**config.mk**
```make
export PLATFORM = asap7
export DESIGN_NAME = alu_sequencer
export DESIGN_NICKNAME = d
export VERILOG_FILES = /design/src/rtl/alu_sequencer.sv
export SDC_FILE = /design/constraint.sdc
export NUM_CORES = 1
export LEC_CHECK = 0
export ABC_AREA = 1
export BUFFER_PORTS_ARGS = -buffer_cell BUFx2_ASAP7_75t_R
export CAP_MARGIN = 20
export CORE_UTILIZATION = 43
export CORNER = TC
export CTS_BUF_LIST = BUFx8_ASAP7_75t_R BUFx16f_ASAP7_75t_R
export DETAILED_ROUTE_END_ITERATION = 6
export GPL_ROUTABILITY_DRIVEN = 1
export PLACE_DENSITY = 0.65
export SLEW_MARGIN = 40
export SYNTH_ARGS = -nofsm -noshare
export SYNTH_HDL_FRONTEND = slang
export SYNTH_SLANG_ARGS = --single-unit
```
**constraint.sdc**
```tcl
# times in ps, capacitances in fF
create_clock -name CLK -period 566 [get_ports CLK]
set_input_delay 28.3 -clock CLK [delete_from_list [all_inputs] [get_ports CLK]]
set_output_delay 28.3 -clock CLK [all_outputs]
set_load 3 [all_outputs]
```
**src/rtl/alu_sequencer.sv**
```systemverilog
// Word-wide ALU built by stepping one external 4-bit combinational ALU slice
// across SLICES nibbles, least-significant first, with a registered carry chain.
module alu_sequencer #(
  parameter int unsigned SLICES = 4
) (
  input  logic                  CLK,
  input  logic                  RST_N,
  input  logic                  ReqValid,
  output logic                  ReqReady,
  input  logic [4*SLICES-1:0]   ReqA,
  input  logic [4*SLICES-1:0]   ReqB,
  input  logic [3:0]            ReqOp,
  input  logic                  ReqM,
  input  logic                  ReqCin,
  output logic                  RespValid,
  input  logic                  RespReady,
  output logic [4*SLICES-1:0]   Result,
  output logic                  ResultCout,
  output logic                  ResultEq,
  output logic                  ResultZero,
  output logic [3:0]            AluA,
  output logic [3:0]            AluB,
  output logic [3:0]            AluOp,
  output logic                  AluM,
  output logic                  AluCin,
  input  logic [3:0]            AluOut,
  input  logic                  AluEq,
  input  logic                  AluCout
);

  localparam int unsigned W  = 4 * SLICES;
  localparam int unsigned IW = (SLICES > 1) ? $clog2(SLICES) : 1;

  typedef enum logic [1:0] {
    IDLE = 2'd0,
    RUN  = 2'd1,
    DONE = 2'd2
  } state_t;

  state_t          state;
  logic [IW-1:0]   idx;
  logic [W-1:0]    a_q;
  logic [W-1:0]    b_q;
  logic [W-1:0]    result_q;
  logic [3:0]      op_q;
  logic            m_q;
  logic            cin_q;
  logic            carry_q;
  logic            eq_q;
  logic            cout_q;
  logic            last_slice;

  assign last_slice = (idx == IW'(SLICES - 1));

  // Sequencer: accept, walk the slices, hold the response until taken.
  always_ff @(posedge CLK or negedge RST_N) begin
    if (!RST_N) begin
      state    <= IDLE;
      idx      <= '0;
      a_q      <= '0;
      b_q      <= '0;
      result_q <= '0;
      op_q     <= '0;
      m_q      <= 1'b0;
      cin_q    <= 1'b0;
      carry_q  <= 1'b0;
      eq_q     <= 1'b0;
      cout_q   <= 1'b0;
    end else begin
      case (state)
        IDLE: begin
          if (ReqValid) begin
            a_q      <= ReqA;
            b_q      <= ReqB;
            op_q     <= ReqOp;
            m_q      <= ReqM;
            cin_q    <= ReqCin;
            result_q <= '0;
            idx      <= '0;
            carry_q  <= 1'b0;
            eq_q     <= 1'b1;
            cout_q   <= 1'b0;
            state    <= RUN;
          end
        end
        RUN: begin
          result_q[{idx, 2'b00} +: 4] <= AluOut;
          carry_q <= AluCout;
          eq_q    <= eq_q & AluEq;
          if (last_slice) begin
            // Logic ops have no meaningful carry, so the word carry is forced low.
            cout_q <= m_q ? 1'b0 : AluCout;
            idx    <= '0;
            state  <= DONE;
          end else begin
            idx <= idx + IW'(1);
          end
        end
        DONE: begin
          if (RespReady) begin
            state <= IDLE;
          end
        end
        default: begin
          state <= IDLE;
        end
      endcase
    end
  end

  // Slice drive decodes only from registers, so it is quiet outside RUN.
  always_comb begin
    AluA   = 4'h0;
    AluB   = 4'h0;
    AluOp  = 4'h0;
    AluM   = 1'b0;
    AluCin = 1'b0;
    if (state == RUN) begin
      AluA   = a_q[{idx, 2'b00} +: 4];
      AluB   = b_q[{idx, 2'b00} +: 4];
      AluOp  = op_q;
      AluM   = m_q;
      AluCin = (idx == '0) ? cin_q : carry_q;
    end
  end

  assign ReqReady   = (state == IDLE);
  assign RespValid  = (state == DONE);
  assign Result     = result_q;
  assign ResultCout = cout_q;
  assign ResultEq   = eq_q;
  assign ResultZero = (state == DONE) && (result_q == '0);

endmodule

```
==> results of run 1 <==
final cells by class:
type                    count  area (sq um)  share of cell area
clock inverters             3         0.146             0.00234
repair buffers            126          9.70               0.156
flip-flops and latches     61          23.1               0.372
inverters                  43          2.07              0.0333
multi-input cells         193          20.2               0.325
well taps                  76          2.22              0.0356
tie cells                  61          2.67              0.0429
clock buffers              12          2.10              0.0337
metrics by stage:
step / cells / area, sq um
finish: 575 / 62.2
global route: 575 / 62.2
CTS: 562 / 60.8
detailed placement: 517 / 56.4
global placement: 517 / 56.4
floorplan: 371 / 49.9
metal layers:
metal  vias to the layer above  part of all wire
M1                        1303                 -
M2                        1776              0.41
M3                         169              0.45
M4                          54             0.090
M5                           0             0.055
M6                           0                 0
M7                           -                 0
state kept, by name (all words and copies together) (netlist names):
signal,count
ResultCout,1
op_q,4
Result,16
ResultEq,1
carry_q,1
idx,2
m_q,1
state,2
a_q,16
b_q,16
cin_q,1
Yosys cell counts:
| cell type | number | area [sq um] |
|---|---|---|
| BUFx4f | 2 | 0.233 |
| INVx1 | 36 | 1.57 |
| DFFASRHQNx1 | 61 | 23.1 |
| NAND2x1 | 13 | 1.14 |
| OAI21x1 | 24 | 2.80 |
| NOR2x1 | 53 | 4.64 |
| AOI21x1 | 9 | 1.05 |
| AO21x2 | 22 | 2.25 |
| NOR2x2 | 4 | 0.583 |
| BUFx12f | 2 | 0.525 |
| AOI22x1 | 7 | 1.02 |
| BUFx3 | 1 | 0.0875 |
| TIEHIx1 | 1 | 0.0437 |
| INVx3 | 3 | 0.219 |
| OR2x2 | 4 | 0.350 |
| OAI22x1 | 8 | 1.17 |
| NAND3x1 | 6 | 0.962 |
| BUFx6f | 5 | 0.729 |
| AND4x1 | 1 | 0.102 |
| AND2x4 | 1 | 0.146 |
| BUFx2 | 3 | 0.219 |
| INVx2 | 3 | 0.175 |
| NAND3x2 | 1 | 0.292 |
| INVx5 | 1 | 0.102 |
| AO22x1 | 2 | 0.262 |
| AND2x2 | 16 | 1.40 |
| AO21x1 | 20 | 1.75 |
| NAND2x2 | 1 | 0.146 |
| NOR3x1 | 1 | 0.160 |
report_power, final:
group | switching, mW | internal, mW
clock network | 0.0445 | 0.0724
logic | 0.229 | 0.164
registers | 0.0593 | 0.206
worst paths after layout:
| kind | from | to | slack [ps] | cells past startpoint |
|---|---|---|---|---|
| max | idx[0] | AluB[1] | 173 | 5 |
| min | ReqA[10] | a_q[10] | 2 | 2 |
| max reg2reg | idx[0] | Result[8] | 232 | 4 |
| min reg2reg | Result[1] | Result[1] | 59 | 1 |
| max in group asynchronous | RST_N | Result[4] | 473 | 5 |
| min in group asynchronous | RST_N | a_q[11] | 6 | 3 |
kinds of logic after synthesis:
group           after synthesis  share of synthesized area
buf+inv                      56                     0.0818
compound gates               92                      0.218
simple gates                101                      0.210
other cells                   1                   0.000926
flops                        61                      0.490
timing repair:
item | CTS | global route
setup buffers | 0 | 0
hold buffers | 30 | 11
hold endpoints to repair | 30 | 23
endpoints found under the setup margin | 0 | 0
==> results.toml, run 1 <==
[yosys]
yosysSeqAreaShare = 0.490
ys_ff_latch = 61
syn_area_sq_um = 47.2
syn_avg_cell_area_sq_um = 0.152
ys_types = 29
ys_warn_count = 1
synth_cells = 311

[floorplan]
die_w_um = 12.5
core_area_sq_um = 107
initial_utilization = 0.442
die_area_sq_um = 156
die_h_um = 12.5
rows = 38
io_pins = 83

[clock_tree]
clk_pin_slew_ps = 13
root_buffer = "BUFx8"
cts_tree = "built"
ctsResizeCount = 0
clkSinkCount = 61
h-tree-depth = 3
numCtsBuffers = 9
insertion_delay_ps = 52
clockBufferDepth = 2

[sta]
max_slew_margin = 0.521
setup_violations = 0
grt_setup_unrepaired = "no"
fmax_mhz = 2540
finalHoldViolations = 0
tightest_slew_ps = 153
finClkSkew_ps = 2.42
post-route-period-util = 0.695
period_needed_ps = 393
setup_ws_ps = 173
drv_slew = 0
tns_ps = 0
whs_ps = 2.26

[final_layout]
areaGrowthSynthToFinish_pct = 31.7
nets = 543
drive_gt1_frac = 0.391
diodes = 0
final_common_cell = "BUFx2"
n_fill_cell = 600
post-route-util = 0.582
final_cell_mix = "BUFx2, DFFASRHQNx1, TIEHIx1"

[drt]
ant_nets = 0
drt_pass1_iterations = 3
drc_errors = 0
detail_route.wl_per_cell_um = 1.62
totalWireLength_um = 931
num_vias = 3302
wl_m4_um = 84
drt_iter0_markers = 55
wl_m2_um = 378
m3WireLength_um = 417
vias_per_cell = 5.74

[global_routing]
track_usage = 0.0789
grt_max_degree = 64
grt-busiest-layer = "M2"
overflow = 0
use_m2 = 0.184
grtUsagem4 = 0.0296
grt_use_m3 = 0.143
grt_pass1_wl_mm = 1.53
grt_pass1_vias = 3155

[critical_path]
start_kind = "flop"
crit_buf_inv = 2
crit_fanout = 14
cpMaxStageDelayCell = "DFFASRHQNx1"
crit_chain = "INVx1 > NOR2x1 > OAI21x1 > AOI21x1 > BUFx2"
crit_type = "flop to output port"
endpoint_kind = "output port"
cp.arrival_ps = 365
crit_required_ps = 538
critPathTopFamily = "buffers and inverters"
cpPeakStageDelay_ps = 119

[power]
power.density_nw_per_um2 = 12500
power.leakage_nw = 40.9
finalPower_uw = 776
ir_drop_v = 0.00411

[place]
dp_slack_ps = 229
hpwl_um = 686
io_buffers = 82
gp_congestion = 0.544

[status]
outcome = "finished, final reports clean"

[flow_run]
maxCapViolations = 0

[worst_hold_path]
worstHoldPathType = "primary input to flop"
Note: power is estimated with default switching activity, not from simulation.
==> run 2, diff against run 1 <==
PLACE_DENSITY = 0.67   (was 0.65)
clock period = 330 ps   (was 566 ps; I/O delays follow)
==> run 2 against run 1 <==
Net effect: first-iteration DRC count fell by 15%; core utilization up 1.3 points; via count rose by 1.2%; flip-flop and latch count unchanged; total power rose by 73%; clock-buffer cell count shrank 2; routed wire length rose by 0.32%; non-clock buffer count up 19; die area unchanged; critical endpoint is now AluB[0]; largest cell class unchanged; largest power group unchanged.
==> results.toml, run 2 (synthesis results as in run 1) <==
[sta]
period_needed_ps = 316
setup_violations = 0
finalHoldViolations = 0
tns_ps = 0
grt_setup_unrepaired = "no"
drv_slew = 0
fmax_mhz = 3160
max_slew_margin = 0.558
finClkSkew_ps = 2.52
post-route-period-util = 0.958
tightest_slew_ps = 142

[critical_path]
timing.rr.start = "state[1]"
start_kind = "flop"
r2r_end = "a_q[12]"
crit_required_ps = 314
cpPeakStageDelay_ps = 93
cp.arrival_ps = 300
crit_fanout = 12
cpMaxStageDelayCell = "DFFASRHQNx1"
endpoint_kind = "output port"
crit_type = "flop to output port"
rr_worst_depth = 4
r2r_slack_ps = 46
crit_chain = "INVx3 > NAND2x2 > BUFx3 > AOI21x1 > BUFx2"

[global_routing]
grt_max_degree = 64
grt_pass1_vias = 3296
grt_use_m3 = 0.145
grtUsagem4 = 0.0254
track_usage = 0.0790
overflow = 0
use_m2 = 0.180
grt_pass1_wl_mm = 1.53
grt-busiest-layer = "M2"

[final_layout]
final_common_cell = "BUFx2"
areaGrowthSynthToFinish_pct = 34.6
drive_gt1_frac = 0.416
final_cell_mix = "BUFx2, DFFASRHQNx1, TIEHIx1"
nets = 562
diodes = 0
n_fill_cell = 587

[drt]
wl_m2_um = 367
wl_m4_um = 74
drt_pass1_iterations = 3
totalWireLength_um = 934
drc_errors = 0
vias_per_cell = 5.62
ant_nets = 0
detail_route.wl_per_cell_um = 1.57
drt_iter0_markers = 47
m3WireLength_um = 431
num_vias = 3342

[floorplan]
die_h_um = 12.5
initial_utilization = 0.442
die_area_sq_um = 156
io_pins = 83
rows = 38
die_w_um = 12.5
core_area_sq_um = 107

[clock_tree]
h-tree-depth = 3
root_buffer = "BUFx8"
clkSinkCount = 61
numCtsBuffers = 9
clockBufferDepth = 2
insertion_delay_ps = 52
cts_tree = "built"
clk_pin_slew_ps = 15

[place]
io_buffers = 82
hpwl_um = 674
gp_congestion = 0.553

[power]
power.leakage_nw = 42.4
finalPower_mw = 1.34
ir_drop_v = 0.00759
power.density_nw_per_um2 = 21100

[worst_hold_path]
hold_start = "ReqA[1]"
min_path_cells = 3
min_to = "a_q[1]"
worstHoldPathType = "primary input to flop"

[status]
outcome = "finished, final reports clean"

[flow_run]
maxCapViolations = 0
==> run 2: cell count changes in the layout (fill, tap and decap cells not counted), sizes merged <==
| cell | previous run | this run |
|---|---|---|
| BUF | 138 | 155 |
| INV | 46 | 49 |
==> run 2: layer usage <==
layer | vias up | part of all wire
M3 | 154 | 0.46
M6 | 0 | 0
M1 | 1342 | -
M4 | 54 | 0.079
M2 | 1792 | 0.39
M5 | 0 | 0.064
M7 | - | 0
==> run 2: through the flow <==
stage | area (sq um) | util | hold slack [ps] | instances | worst slack, ps
6_report | 63.6 | 0.595 | 2.02 | 595 | 14.0
5_1_grt | 63.6 | 0.595 | 0.152 | 595 | 1.45
4_1_cts | 62.3 | 0.583 | 0.259 | 585 | 2.90
3_5_place_dp | 56.7 | 0.530 | 41.2 | 521 | 54.1
3_3_place_gp | 56.7 | 0.530 | 41.1 | 521 | 57.4
2_1_floorplan | 49.9 | - | -4.66 | 371 | 98.8
==> run 2: worst max-delay path by stage <==
stage	endpoint	from	slack, ps	depth (start not counted)
floorplan	Result[2]	state[0]	99	4
global placement	a_q[14]	state[1]	57	4
detailed placement	Result[7]	idx[1]	54	5
CTS	AluB[3]	idx[1]	3	5
global route	AluA[3]	state[0]	1	5
finish	AluB[0]	state[0]	14	5
==> run 2: critical path, delay by kind of cell, from the launching register on <==
kind / cells / cell delay (ps)
AND/OR/NAND/NOR: 1 / 44
buffers and inverters: 3 / 92
AO/OA/AOI/OAI: 1 / 14
flip-flops: 1 / 93
==> run 2: area by class of cell <==
type / count / area, sq um / share of cell area
clock inverters: 6 / 0.350 / 0.00550
inverters: 43 / 2.08 / 0.0328
flip-flops and latches: 61 / 23.1 / 0.364
repair buffers: 145 / 11.2 / 0.176
clock buffers: 10 / 1.75 / 0.0275
tie cells: 61 / 2.67 / 0.0420
multi-input cells: 193 / 20.2 / 0.318
well taps: 76 / 2.22 / 0.0348
==> run 2: repair_timing <==
item,in CTS,in global routing
resized for setup,0,1
setup endpoints to repair,0,7
setup buffers,0,4
endpoints found under the hold margin,46,11
hold buffers,48,4
==> run 2: power breakdown <==
group          switching [mW]  internal (mW)  total (mW)
Clock                  0.0830          0.107       0.190
Combinational           0.405          0.298       0.703
Sequential             0.0925          0.353       0.446
Total                   0.581          0.758        1.34
